### config.mk
export PLATFORM = asap7
export DESIGN_NAME = vga_timing_gen
export DESIGN_NICKNAME = d
export VERILOG_FILES = /design/src/rtl/vga_timing_gen.sv
export SDC_FILE = /design/constraint.sdc
export NUM_CORES = 1
export LEC_CHECK = 0
export CAP_MARGIN = 20
export CORE_MARGIN = 1.5
export CORE_UTILIZATION = 31
export CORNER = TC
export CTS_CLUSTER_DIAMETER = 5
export CTS_CLUSTER_SIZE = 14
export DETAILED_ROUTE_END_ITERATION = 7
export DONT_BUFFER_PORTS = 1
export PLACE_DENSITY = 0.53
export RECOVER_POWER = 100
export SYNTH_ARGS = -nofsm -noshare
export SYNTH_HDL_FRONTEND = slang
export SYNTH_SLANG_ARGS = --single-unit
### constraint.sdc
# times in ps, capacitances in fF
create_clock -name clk -period 570 [get_ports clk]
set_clock_uncertainty 20 [all_clocks]
set_input_delay 85.5 -clock clk [delete_from_list [all_inputs] [get_ports clk]]
set_output_delay 85.5 -clock clk [all_outputs]
set_load 1 [all_outputs]
### src/rtl/vga_timing_gen.sv
// vga_timing_gen: VGA scan timing (default 640x480@60 from 100 MHz) with optional colour bars.
//   Optional feature macro: VGA_TEST_PATTERN_EN (colour-bar test pattern on rgb).
//   Ports:
//     clk         system clock, the only clock
//     reset       synchronous, active-high
//     pix_en      one-clk strobe in the cycle before each coordinate advance
//     hc, vc      scan position, 0..H_TOTAL-1 / 0..V_TOTAL-1
//     dat_act     high inside the visible area
//     hsync/vsync sync pulses, asserted level set by SYNC_POL
//     frame_start one-clk pulse when the position becomes (0,0)
//     rgb         test-pattern colour {R,G,B} x 4 bits, 0 when the pattern is compiled out
module vga_timing_gen #(
  parameter int CLK_DIV  = 4,
  parameter int H_ACTIVE = 640,
  parameter int H_FP     = 16,
  parameter int H_SYNC   = 96,
  parameter int H_BP     = 48,
  parameter int V_ACTIVE = 480,
  parameter int V_FP     = 10,
  parameter int V_SYNC   = 2,
  parameter int V_BP     = 33,
  parameter bit SYNC_POL = 1'b0
) (
  input  logic        clk,
  input  logic        reset,
  output logic        pix_en,
  output logic [9:0]  hc,
  output logic [9:0]  vc,
  output logic        dat_act,
  output logic        hsync,
  output logic        vsync,
  output logic        frame_start,
  output logic [11:0] rgb
);
  localparam int H_TOTAL = H_ACTIVE + H_FP + H_SYNC + H_BP;
  localparam int V_TOTAL = V_ACTIVE + V_FP + V_SYNC + V_BP;
  if (H_TOTAL > 1024 || V_TOTAL > 1024) begin : g_bad_total
    $error("vga_timing_gen: H_TOTAL and V_TOTAL must not exceed 1024");
  end
  if (CLK_DIV < 1 || CLK_DIV > 16) begin : g_bad_div
    $error("vga_timing_gen: CLK_DIV must be in 1..16");
  end
  localparam logic [3:0]  DIV_LAST = 4'(CLK_DIV - 1);
  localparam logic [9:0]  H_LAST   = 10'(H_TOTAL - 1);
  localparam logic [9:0]  V_LAST   = 10'(V_TOTAL - 1);
  localparam logic [10:0] HA       = 11'(H_ACTIVE);
  localparam logic [10:0] HS_BEG   = 11'(H_ACTIVE + H_FP);
  localparam logic [10:0] HS_END   = 11'(H_ACTIVE + H_FP + H_SYNC);
  localparam logic [10:0] VA       = 11'(V_ACTIVE);
  localparam logic [10:0] VS_BEG   = 11'(V_ACTIVE + V_FP);
  localparam logic [10:0] VS_END   = 11'(V_ACTIVE + V_FP + V_SYNC);
  logic [3:0] div_q, div_d;
  logic       pix_en_q, pix_en_d;
  logic [9:0] hc_q, hc_d, vc_q, vc_d;
  logic       act_q, act_d, hs_q, hs_d, vs_q, vs_d, fs_q, fs_d;
  logic       h_wrap;
  // Syncs, active flag and frame pulse are computed from the next counter
  // values so that, once registered, they line up with hc/vc on the same edge.
  always_comb begin
    div_d    = div_q == DIV_LAST ? 4'd0 : div_q + 4'd1;
    pix_en_d = div_d == DIV_LAST;
    h_wrap   = hc_q == H_LAST;
    hc_d     = !pix_en_q ? hc_q : h_wrap ? 10'd0 : hc_q + 10'd1;
    vc_d     = !(pix_en_q && h_wrap) ? vc_q : vc_q == V_LAST ? 10'd0 : vc_q + 10'd1;
    act_d    = {1'b0, hc_d} < HA && {1'b0, vc_d} < VA;
    hs_d     = ({1'b0, hc_d} >= HS_BEG && {1'b0, hc_d} < HS_END) ? SYNC_POL : ~SYNC_POL;
    vs_d     = ({1'b0, vc_d} >= VS_BEG && {1'b0, vc_d} < VS_END) ? SYNC_POL : ~SYNC_POL;
    fs_d     = pix_en_q && hc_d == 10'd0 && vc_d == 10'd0;
  end
  // Reset parks the scan on the last blanking position so the first advance
  // lands on (0,0) and raises frame_start.
  always_ff @(posedge clk) begin
    if (reset) begin
      div_q    <= 4'd0;
      pix_en_q <= 1'b0;
      hc_q     <= H_LAST;
      vc_q     <= V_LAST;
      act_q    <= 1'b0;
      hs_q     <= ~SYNC_POL;
      vs_q     <= ~SYNC_POL;
      fs_q     <= 1'b0;
    end else begin
      div_q    <= div_d;
      pix_en_q <= pix_en_d;
      hc_q     <= hc_d;
      vc_q     <= vc_d;
      act_q    <= act_d;
      hs_q     <= hs_d;
      vs_q     <= vs_d;
      fs_q     <= fs_d;
    end
  end
  assign pix_en      = pix_en_q;
  assign hc          = hc_q;
  assign vc          = vc_q;
  assign dat_act     = act_q;
  assign hsync       = hs_q;
  assign vsync       = vs_q;
  assign frame_start = fs_q;
`ifdef VGA_TEST_PATTERN_EN
  localparam logic [9:0] BAR_W = 10'(H_ACTIVE / 8);
  logic [11:0] rgb_q, rgb_d;
  logic [2:0]  bar;
  // Bar order FFF,FF0,0FF,0F0,F0F,F00,00F,000: each channel is on when one
  // bit of the bar index is clear (R:bit1, G:bit2, B:bit0).
  always_comb begin
    bar   = 3'(hc_d / BAR_W);
    rgb_d = act_d ? {{4{~bar[1]}}, {4{~bar[2]}}, {4{~bar[0]}}} : 12'h000;
  end
  always_ff @(posedge clk) begin
    if (reset) rgb_q <= 12'h000;
    else rgb_q <= rgb_d;
  end
  assign rgb = rgb_q;
`else
  assign rgb = 12'h000;
`endif
endmodule

==> impl_metrics.env, run 1 <==
export IMPL_outcome="complete, no violations"
export IMPL_io_pin_count=39
export IMPL_p_leak_nw=20.9
export IMPL_num_rows=31
export IMPL_synth_seq_area_share=0.373
export IMPL_critical_path_top_cell_by_count="OR5x1_ASAP7_75t_R"
export IMPL_min_period_over_period=0.753
export IMPL_arrival_ps=449
export IMPL_num_fill_cells=374
export IMPL_timing_critical_path_from_type="flop"
export IMPL_worst_slew_pin_transition_ps=128
export IMPL_gr_total_overflow=0
export IMPL_drt_vias_per_instance=5.99
export IMPL_worstPathRequired_ps=590
export IMPL_start_util=0.317
export IMPL_io_buffers=0
export IMPL_rsz0062_at_grt="false"
export IMPL_switchingPower_uw=33.3
export IMPL_drt_first_iter_violations=44
export IMPL_critical_path_max_stage_delay_ps=100
export IMPL_synthesis_area_sq_um=22.7
export IMPL_warning_count_from_the_yosys_run=1
export IMPL_internal_power_uw=92.5
export IMPL_seqPwrFrac=0.520
export IMPL_wire_length_on_m2_um=169
export IMPL_post_dp_hpwl_um=354
export IMPL_num_vias=1498
export IMPL_synth_cell_types=29
export IMPL_stdcell_area_sq_um=24.6
export IMPL_drive_above_1_share=0.197
export IMPL_cellPowerDensity_mw_per_mm2=5120
export IMPL_clk_latency_ps=51
export IMPL_path_buf_inv=0
export IMPL_placed_cells_incl_taps=240
export IMPL_chipHeight_um=11.6
export IMPL_timing_critical_path_cells="OR5x1 > OR5x1 > OR3x1 > XNOR2x2 > AND4x1 > AND5x2"
export IMPL_ir_drop_uv=946
export IMPL_layout_setup_ws_ps=141
export IMPL_cts_tree="done"
export IMPL_final_cells=250
export IMPL_first_pass_grt_wire_length_um=712
export IMPL_ant_nets=0
export IMPL_floorplan_core_area_sq_um=71.4
export IMPL_netlist_instances=184
export IMPL_dr_pass1_iters=4
export IMPL_layout_overhead_on_the_synthesized_area_pct=8.42
export IMPL_design_final_nets=189
export IMPL_fin_worst_hold_slack_ps=4.45
export IMPL_p_sw_frac=0.265
export IMPL_cts_htree_levels=2
export IMPL_hold_class="input pin to flop"
export IMPL_holdPathStages=1
export IMPL_worst_slew_margin_rel=0.600
export IMPL_crit_fanout=15
export IMPL_detail_route_drc_violations=0
export IMPL_fmaxAchievable_ghz=2.33
export IMPL_cap_viol_max_count=0
export IMPL_clock_sinks=29
export IMPL_final_max_slew_violation_count=0
export IMPL_final_hold_viol_count=0
export IMPL_setup_viol_count_final=0
export IMPL_yosys_register_bits=29
export IMPL_clock_power_share=0.351
export IMPL_r2r_cells=6
export IMPL_cp_end_kind="flop"
export IMPL_first_global_vias=1446
export IMPL_gp_routability_congestion=0.527
export IMPL_min_to="vc[1]$_SDFF_PP0_"
export IMPL_cts_root_to_sink_buffers=2
export IMPL_cts_repair_resized=0
export IMPL_holdBufCountCts=0
export IMPL_total_power_uw=126
export IMPL_setup_tns_final_ps=0
export IMPL_finalWirelength_um=463
export IMPL_timing_worst_setup_path_type="flop to flop"
export IMPL_cts_clk_slew_worst_paths_ps=31
export IMPL_grt_max_degree=16
export IMPL_rr_startpoint="hc[3]$_SDFF_PP1_"
export IMPL_die_w_um=11.6
export IMPL_routed_top_layer="M5"
export IMPL_worst_path_max_delay_cell="OR5x1_ASAP7_75t_R"
export IMPL_critical_path_top_delay_family="simple AND/OR/NAND/NOR gates"
export IMPL_postCtsSetupBuffers=0
export IMPL_wl_per_cell_um=1.85
export IMPL_critical_path_reg2reg_endpoint="frame_start$_SDFF_PP0_"
export IMPL_grt_util_all_layers=0.0419
export IMPL_m3_length_um=222
export IMPL_routed_length_on_m4_um=46
export IMPL_pwr_share_comb=0.129
export IMPL_diodes=0
export IMPL_tritoncts_num_buffers=5
export IMPL_timing_hold_worst_start="reset"
export IMPL_finalCriticalPeriod_ps=429
export IMPL_synthesis_area_per_instance_sq_um=0.123
export IMPL_worst_r2r_setup_slack_ps=141
export IMPL_dieArea_sq_um=133
export IMPL_place_worst_setup_slack_ps=157
export IMPL_cts_root_buffer="BUFx2_ASAP7_75t_R"
export IMPL_placement_cell_area_sq_um=23.6
export IMPL_critical_path_startpoint="hc[3]$_SDFF_PP1_"
export IMPL_end_of_flow_core_utilization=0.344
==> cells in the final DEF (no fill, tap or decap) <==
master	count
DFFHQNx1_ASAP7_75t_R	29
AND5x2_ASAP7_75t_R	1
AND5x1_ASAP7_75t_R	3
TIELOx1_ASAP7_75t_R	12
OA21x2_ASAP7_75t_R	3
XNOR2x1_ASAP7_75t_R	1
OA211x2_ASAP7_75t_R	2
OAI21x1_ASAP7_75t_R	6
AND3x1_ASAP7_75t_R	4
XOR2x2_ASAP7_75t_R	3
NAND2x1_ASAP7_75t_R	13
NOR3x1_ASAP7_75t_R	1
BUFx10_ASAP7_75t_R	1
AO21x1_ASAP7_75t_R	7
BUFx2_ASAP7_75t_R	7
NOR2x1_ASAP7_75t_R	9
AND2x2_ASAP7_75t_R	6
AO31x2_ASAP7_75t_R	1
OR3x1_ASAP7_75t_R	13
BUFx4f_ASAP7_75t_R	2
INVx1_ASAP7_75t_R	29
OR4x1_ASAP7_75t_R	8
NAND3x1_ASAP7_75t_R	2
XNOR2x2_ASAP7_75t_R	6
AOI21x1_ASAP7_75t_R	3
OR5x1_ASAP7_75t_R	5
OR2x2_ASAP7_75t_R	5
AND4x1_ASAP7_75t_R	5
AO32x1_ASAP7_75t_R	1
==> kinds of logic (layout without fill, tap and decap cells) <==
group | after synthesis | after routing | synth area share
and+or+nand+nor | 75 | 75 | 0.327
buffers and inverters | 46 | 39 | 0.114
DFF | 29 | 29 | 0.373
AOI/OAI and AO/OA | 23 | 23 | 0.113
xor gates and xnor gates | 10 | 10 | 0.0714
other | 1 | 12 | 0.00193
==> worst register-to-register path, delay by kind of cell (launching register included) <==
family	cells	stage delay [ps]
AND/OR/NAND/NOR	5	297
flip-flops	1	68
XOR/XNOR	1	34
==> power groups by stage <==
stage,clock network (mW),logic [mW],registers [mW]
finish,0.0441,0.0162,0.0655
detailed placement,0,0.0159,0.0682
CTS,0.0446,0.0160,0.0655
floorplan,0,0.0165,0.0677
global placement,0,0.0160,0.0681
global route,0.0467,0.0172,0.0657
==> worst max-delay path by stage <==
stage,end,cells after the start
global placement,frame_start$_SDFF_PP0_,6
floorplan,frame_start$_SDFF_PP0_,7
global route,frame_start$_SDFF_PP0_,6
finish,frame_start$_SDFF_PP0_,6
CTS,frame_start$_SDFF_PP0_,6
detailed placement,frame_start$_SDFF_PP0_,6
==> registers in the layout (all words and copies together), names as in the netlist <==
register	count
hc	10
vc	10
frame_start	1
pix_en	1
hsync	1
div_q	4
vsync	1
dat_act	1
==> layout make-up <==
type | instances | area (sq um) | share of cell area
Multi-Input combinational cell | 108 | 11.6 | 0.471
Sequential cell | 29 | 8.46 | 0.344
Tap cell | 62 | 1.81 | 0.0735
Inverter | 29 | 1.27 | 0.0516
Clock buffer | 8 | 0.802 | 0.0326
Tie cell | 12 | 0.525 | 0.0214
Timing Repair Buffer | 2 | 0.146 | 0.00593
==> synth_stat cells <==
master,n,area (sq um)
AND2x2_ASAP7_75t_R,6,0.525
AND3x1_ASAP7_75t_R,4,0.350
AND4x1_ASAP7_75t_R,5,0.510
AND5x1_ASAP7_75t_R,3,0.350
AND5x2_ASAP7_75t_R,1,0.292
AO21x1_ASAP7_75t_R,7,0.612
AO31x2_ASAP7_75t_R,1,0.233
AO32x1_ASAP7_75t_R,1,0.117
AOI21x1_ASAP7_75t_R,3,0.350
BUFx2_ASAP7_75t_R,16,1.17
BUFx6f_ASAP7_75t_R,1,0.146
DFFHQNx1_ASAP7_75t_R,29,8.46
INVx1_ASAP7_75t_R,29,1.27
NAND2x1_ASAP7_75t_R,13,1.14
NAND3x1_ASAP7_75t_R,2,0.321
NOR2x1_ASAP7_75t_R,9,0.787
NOR3x1_ASAP7_75t_R,1,0.160
OA211x2_ASAP7_75t_R,2,0.233
OA21x2_ASAP7_75t_R,3,0.306
OAI21x1_ASAP7_75t_R,6,0.700
OR2x2_ASAP7_75t_R,5,0.437
OR3x1_ASAP7_75t_R,13,1.14
OR4x1_ASAP7_75t_R,8,0.816
OR5x1_ASAP7_75t_R,4,0.467
OR5x2_ASAP7_75t_R,1,0.131
TIELOx1_ASAP7_75t_R,1,0.0437
XNOR2x1_ASAP7_75t_R,1,0.175
XNOR2x2_ASAP7_75t_R,6,0.962
XOR2x2_ASAP7_75t_R,3,0.481
==> per-layer routing <==
layer,GRT usage,vias to the layer above
M7,0,-
M2,0.0792,782
M6,0,0
M3,0.0855,85
M5,0.0159,0
M1,-,598
M4,0.0236,33
Power figures use the tool's default switching activity.
==> run 2: changes to the inputs <==
--- a/config.mk
+++ b/config.mk
@@ -5,6 +5,7 @@
 export SDC_FILE = /design/constraint.sdc
 export NUM_CORES = 1
 export LEC_CHECK = 0
+export ABC_AREA = 1
 export CAP_MARGIN = 20
 export CORE_MARGIN = 1.5
 export CORE_UTILIZATION = 31
==> constraint.sdc (replaced) <==
# times in ps, capacitances in fF
create_clock -name clk -period 430 [get_ports clk]
set_clock_uncertainty 20 [all_clocks]
set_input_delay 64.5 -clock clk [delete_from_list [all_inputs] [get_ports clk]]
set_output_delay 64.5 -clock clk [all_outputs]
set_load 1 [all_outputs]
==> run 2 against run 1 <==
  * Via count up 17%
  * Wire length up 13%
  * Combinational power up 100%
  * Final cell count increased by 25%
  * Largest power group unchanged
  * Worst setup slack got worse by 80 ps
  * Final area is 24% higher
==> impl_metrics.env, run 2 <==
export IMPL_setup_tns_final_ps=0
export IMPL_r2r_cells=10
export IMPL_synth_comb_area_leader="simple AND/OR/NAND/NOR gates"
export IMPL_min_to="hsync$_SDFF_PP1_"
export IMPL_fin_worst_hold_slack_ps=19.2
export IMPL_rsz0062_at_grt="false"
export IMPL_worstPathRequired_ps=451
export IMPL_finalWirelength_um=524
export IMPL_detail_route_drc_violations=0
export IMPL_critical_path_max_stage_delay_ps=84
export IMPL_p_leak_nw=25.3
export IMPL_post_synth_main_area_contributors="DFFHQNx1_ASAP7_75t_R, NOR2x1_ASAP7_75t_R, OAI21x1_ASAP7_75t_R"
export IMPL_synthesis_area_per_instance_sq_um=0.121
export IMPL_layout_overhead_on_the_synthesized_area_pct=5.71
export IMPL_timing_critical_path_from_type="flop"
export IMPL_holdPathStages=2
export IMPL_cts_htree_levels=2
export IMPL_io_buffers=0
export IMPL_finalCriticalPeriod_ps=370
export IMPL_gp_routability_congestion=0.524
export IMPL_first_pass_grt_wire_length_um=835
export IMPL_synthesis_area_sq_um=28.8
export IMPL_stdcell_area_sq_um=30.5
export IMPL_io_pin_count=39
export IMPL_total_power_uw=169
export IMPL_wl_per_cell_um=1.67
export IMPL_cts_clk_slew_worst_paths_ps=30
export IMPL_postSynth_asyncResetShare=0
export IMPL_cellPowerDensity_mw_per_mm2=5560
export IMPL_floorplan_core_area_sq_um=90.8
export IMPL_cts_root_to_sink_buffers=2
export IMPL_cap_viol_max_count=0
export IMPL_worst_path_max_delay_cell="DFFHQNx1_ASAP7_75t_R"
export IMPL_tritoncts_num_buffers=5
export IMPL_dr_pass1_iters=4
export IMPL_synth_cell_types=27
export IMPL_clk_latency_ps=52
export IMPL_final_max_slew_violation_count=0
export IMPL_layout_common_cells="NOR2x1_ASAP7_75t_R, INVx1_ASAP7_75t_R, DFFHQNx1_ASAP7_75t_R, NAND2x1_ASAP7_75t_R, OAI21x1_ASAP7_75t_R"
export IMPL_ir_drop_uv=1190
export IMPL_synth_area_leader_cell="DFFHQNx1_ASAP7_75t_R"
export IMPL_hold_class="input pin to flop"
export IMPL_first_global_vias=1654
export IMPL_setup_viol_count_final=0
export IMPL_warning_count_from_the_yosys_run=1
export IMPL_cts_root_buffer="BUFx2_ASAP7_75t_R"
export IMPL_cts_repair_resized=0
export IMPL_diodes=0
export IMPL_final_cells=313
export IMPL_chipHeight_um=12.6
export IMPL_yosysMostFrequentCell="NOR2x1_ASAP7_75t_R"
export IMPL_cp_end_kind="flop"
export IMPL_synth_compound_area_share=0.149
export IMPL_grt_max_degree=14
export IMPL_die_w_um=12.6
export IMPL_synth_flop_cell="DFFHQNx1_ASAP7_75t_R"
export IMPL_final_hold_viol_count=0
export IMPL_dieArea_sq_um=160
export IMPL_postCtsSetupBuffers=0
export IMPL_timing_worst_setup_path_type="flop to flop"
export IMPL_post_synth_xor_area_fraction=0.0222
export IMPL_design_final_nets=244
export IMPL_end_of_flow_core_utilization=0.336
export IMPL_ys_top_cells_by_count="NOR2x1_ASAP7_75t_R, INVx1_ASAP7_75t_R, DFFHQNx1_ASAP7_75t_R, NAND2x1_ASAP7_75t_R, OAI21x1_ASAP7_75t_R"
export IMPL_critical_path_top_cell_by_count="NOR2x1_ASAP7_75t_R"
export IMPL_crit_fanout=7
export IMPL_mostFrequentLayoutCell="NOR2x1_ASAP7_75t_R"
export IMPL_netlist_instances=239
export IMPL_layout_setup_ws_ps=60.4
export IMPL_synthSimpleGateAreaFrac=0.431
export IMPL_synth_largest_type_area_fraction=0.293
export IMPL_num_rows=35
export IMPL_drt_vias_per_instance=5.59
export IMPL_clock_sinks=29
export IMPL_min_period_over_period=0.860
export IMPL_timing_hold_worst_start="reset"
export IMPL_num_vias=1749
export IMPL_rr_startpoint="pix_en$_SDFF_PP0_"
export IMPL_start_util=0.317
export IMPL_timing_critical_path_cells="NOR3x1 > NAND2x1 > NOR2x2 > INVx1 > AOI21x1 > NOR2x1 > NOR2x1 > NAND2x1 > NOR2x1 > NAND2x2"
export IMPL_arrival_ps=390
export IMPL_yosys_register_bits=29
export IMPL_grt_util_all_layers=0.0411
export IMPL_worst_slew_margin_rel=0.557
export IMPL_cts_tree="done"
export IMPL_placed_cells_incl_taps=304
export IMPL_ant_nets=0
export IMPL_drt_first_iter_violations=34
export IMPL_place_worst_setup_slack_ps=94.8
export IMPL_outcome="complete, no violations"
export IMPL_placement_cell_area_sq_um=30.2
export IMPL_drive_above_1_share=0.189
export IMPL_critical_path_reg2reg_endpoint="vsync$_SDFF_PP1_"
export IMPL_post_dp_hpwl_um=435
export IMPL_synth_seq_area_share=0.293
export IMPL_gr_total_overflow=0
export IMPL_worst_slew_pin_transition_ps=142
export IMPL_fmaxAchievable_ghz=2.71
export IMPL_worst_r2r_setup_slack_ps=60
export IMPL_synth_adder_area_share=0
-- run 2: cell types whose count changed after synthesis, sizes merged, moves of 5 or more --
cell | previous run | this run
OR4 | 8 | 0
NOR2 | 9 | 41
OAI21 | 6 | 20
AOI21 | 3 | 9
XNOR2 | 7 | 1
OR3 | 13 | 2
OR5 | 5 | 0
NAND2 | 13 | 32
NAND3 | 2 | 12
AND2 | 6 | 12
INV | 29 | 37
-- run 2: cells by family after synthesis --
group / count (synthesis)
and+or+nand+nor: 113
AOI/OAI and AO/OA: 39
buffers and inverters: 53
DFF: 29
other: 1
xor gates and xnor gates: 4
-- run 2: layout make-up --
type                    instances  area, sq um
tie cells                      12        0.525
flip-flops and latches         29         8.46
clock buffers                   7        0.554
fillers                       473         60.3
well taps                      70         2.04
multi-input cells             156         17.1
inverters                      37         1.71
clock inverters                 1       0.0729
repair buffers                  1       0.0729
-- run 2: what timing repair did --
item,in CTS,in global routing
hold endpoints to repair,12,0
hold buffers,1,0
setup endpoints to repair,0,0
-- run 2: worst max-delay path, delay by kind of cell (launching register included) --
| kind | cells | cell delay [ps] |
|---|---|---|
| flops | 1 | 84 |
| buf+inv | 1 | 25 |
| simple gates | 8 | 205 |
| compound gates | 1 | 22 |
-- run 2: worst max-delay path by stage --
| stage | start | end | slack, ps | depth (start not counted) |
|---|---|---|---|---|
| 2_1_floorplan | hc[0]$_SDFF_PP1_ | vsync$_SDFF_PP1_ | 118 | 9 |
| 3_3_place_gp | pix_en$_SDFF_PP0_ | vsync$_SDFF_PP1_ | 94 | 10 |
| 3_5_place_dp | pix_en$_SDFF_PP0_ | vsync$_SDFF_PP1_ | 95 | 10 |
| 4_1_cts | pix_en$_SDFF_PP0_ | vsync$_SDFF_PP1_ | 95 | 10 |
| 5_1_grt | pix_en$_SDFF_PP0_ | vsync$_SDFF_PP1_ | 42 | 10 |
| 6_report | pix_en$_SDFF_PP0_ | vsync$_SDFF_PP1_ | 60 | 10 |
-- run 2: per-layer routing --
| layer | vias up | track usage | wire, um |
|---|---|---|---|
| M1 | 722 | - | - |
| M2 | 909 | 0.0889 | 208 |
| M3 | 92 | 0.0761 | 238 |
| M4 | 26 | 0.0260 | 58 |
| M5 | 0 | 0.0106 | 19 |
| M6 | 0 | 0 | 0 |
| M7 | - | 0 | 0 |
-- run 2: where the power goes --
group          total (mW)  leakage [nW]  switching [mW]  internal [mW]
Sequential         0.0870          6.31         0.00394         0.0830
Combinational      0.0332          18.4          0.0218         0.0114
Clock              0.0492         0.622          0.0300         0.0192
Total               0.169          25.3          0.0557          0.114
==> run 3: changes to the inputs <==
--- a/config.mk
+++ b/config.mk
@@ -7,6 +7,7 @@
 export LEC_CHECK = 0
 export ABC_AREA = 1
 export CAP_MARGIN = 20
+export CORE_ASPECT_RATIO = 0.5
 export CORE_MARGIN = 1.5
 export CORE_UTILIZATION = 31
 export CORNER = TC
==> run 3 against run 2 <==
  * Count of clock-buffer cells in the layout up 1
  * Wire length up 2.5%
  * First-iteration DRC count down 15%
  * Sequential cell count unchanged
  * Die area up 2.2%
  * Worst setup slack better by 3.0 ps
  * Power up 11%
  * Via count up 1.4%
  * Final area down 1.2%
  * Fmax up 0.82%
==> impl_metrics.env, run 3 (same netlist as run 2, synthesis figures left out) <==
export IMPL_postCtsSetupBuffers=0
export IMPL_mostFrequentLayoutCell="NOR2x1_ASAP7_75t_R"
export IMPL_setup_viol_count_final=0
export IMPL_gr_total_overflow=0
export IMPL_globalRoutem4Util=0.0236
export IMPL_worst_path_max_delay_cell="DFFHQNx1_ASAP7_75t_R"
export IMPL_post_dp_hpwl_um=443
export IMPL_drt_first_iter_violations=29
export IMPL_timing_critical_path_cells="INVx1 > NAND3x2 > NOR3x1 > NAND3x2 > XOR2x2 > INVx3 > NAND2x1 > NOR2x2 > NAND2x2"
export IMPL_hold_class="input pin to flop"
export IMPL_gp_routability_congestion=0.503
export IMPL_io_buffers=0
export IMPL_fmaxAchievable_ghz=2.73
export IMPL_arrival_ps=390
export IMPL_diodes=0
export IMPL_critical_path_top_cell_by_count="NAND3x2_ASAP7_75t_R"
export IMPL_cts_repair_resized=0
export IMPL_detail_route_drc_violations=0
export IMPL_cts_root_buffer="BUFx4_ASAP7_75t_R"
export IMPL_r2r_cells=9
export IMPL_first_pass_grt_wire_length_um=864
export IMPL_grt_util_all_layers=0.0416
export IMPL_worst_slew_margin_rel=0.555
export IMPL_worstPathRequired_ps=453
export IMPL_cap_viol_max_count=0
export IMPL_ir_drop_uv=1320
export IMPL_p_leak_nw=25.8
export IMPL_cp_end_kind="flop"
export IMPL_clk_latency_ps=54
export IMPL_final_max_slew_violation_count=0
export IMPL_num_rows=24
export IMPL_total_power_uw=188
export IMPL_finalWirelength_um=537
export IMPL_chipHeight_um=9.82
export IMPL_finalCriticalPeriod_ps=367
export IMPL_holdPathStages=2
export IMPL_cts_root_to_sink_buffers=2
export IMPL_die_w_um=16.6
export IMPL_crit_fanout=10
export IMPL_ant_nets=0
export IMPL_dieArea_sq_um=163
export IMPL_first_global_vias=1731
export IMPL_timing_critical_path_from_type="flop"
export IMPL_critical_path_max_stage_delay_ps=71
export IMPL_min_period_over_period=0.853
export IMPL_design_final_nets=244
export IMPL_fin_worst_hold_slack_ps=20.2
export IMPL_worst_slew_pin_transition_ps=142
export IMPL_end_of_flow_core_utilization=0.341
export IMPL_cts_htree_levels=2
export IMPL_dr_pass1_iters=4
export IMPL_placement_cell_area_sq_um=29.6
export IMPL_grt_use_m3=0.0808
export IMPL_timing_worst_setup_path_type="flop to flop"
export IMPL_grt_m2_usage=0.0809
export IMPL_final_hold_viol_count=0
export IMPL_grt_max_degree=14
export IMPL_clock_sinks=29
export IMPL_wl_per_cell_um=1.85
export IMPL_start_util=0.327
export IMPL_tritoncts_num_buffers=5
export IMPL_setup_tns_final_ps=0
export IMPL_io_pin_count=39
export IMPL_drt_vias_per_instance=6.09
export IMPL_num_fill_cells=420
export IMPL_cts_tree="done"
export IMPL_rsz0062_at_grt="false"
export IMPL_grt_busiest_layer="M2"
export IMPL_layout_overhead_on_the_synthesized_area_pct=4.40
export IMPL_stdcell_area_sq_um=30.1
export IMPL_floorplan_core_area_sq_um=88.2
export IMPL_layout_common_cells="NOR2x1_ASAP7_75t_R, INVx1_ASAP7_75t_R, DFFHQNx1_ASAP7_75t_R, NAND2x1_ASAP7_75t_R, OAI21x1_ASAP7_75t_R"
export IMPL_num_vias=1773
export IMPL_cts_clk_slew_worst_paths_ps=21
export IMPL_drive_above_1_share=0.185
export IMPL_cellPowerDensity_mw_per_mm2=6260
export IMPL_outcome="complete, no violations"
[run 3: final cells by class]
class,count,area [sq um],share of cell area
flip-flops and latches,29,8.46,0.281
inverters,37,1.71,0.0567
multi-input cells,156,17.0,0.565
repair buffers,1,0.0729,0.00242
tie cells,12,0.525,0.0174
clock buffers,8,0.948,0.0315
well taps,48,1.40,0.0465
[run 3: path summary, 6_finish.rpt]
kind | from | end | slack, ps
setup reg to reg | hc[8]$_SDFF_PP1_ | vsync$_SDFF_PP1_ | 63
setup / recovery | hc[8]$_SDFF_PP1_ | vsync$_SDFF_PP1_ | 63
hold reg to reg | div_q[3]$_SDFF_PP0_ | pix_en$_SDFF_PP0_ | 40
hold / removal | reset | hsync$_SDFF_PP1_ | 20
[run 3: repair_timing]
item	CTS	global route
hold buffers	1	0
hold endpoints to repair	12	0
setup endpoints to repair	0	0
[run 3: stage by stage]
stage	cells	setup WS (ps)
2_1_floorplan	250	118
3_3_place_gp	282	93.0
3_5_place_dp	282	94.8
4_1_cts	291	98.2
5_1_grt	291	45.3
6_report	291	63.4
[run 3: where the power goes]
group	internal [mW]	total, mW	switching [mW]
combinational	0.0114	0.0333	0.0219
clock	0.0391	0.0678	0.0287
sequential	0.0834	0.0873	0.00396
[run 3: worst max-delay path: cells and delay by family (launching register included)]
kind	cells	cell delay, ps
simple gates	6	182
buf+inv	2	41
xor+xnor	1	38
flops	1	71
[run 3: per-layer routing]
layer / vias to the layer above / wire, um / share of wire
M4: 27 / 56 / 0.10
M3: 88 / 245 / 0.46
M6: 0 / 0 / 0
M2: 937 / 204 / 0.38
M7: - / 0 / 0
M5: 0 / 31 / 0.058
M1: 721 / - / -
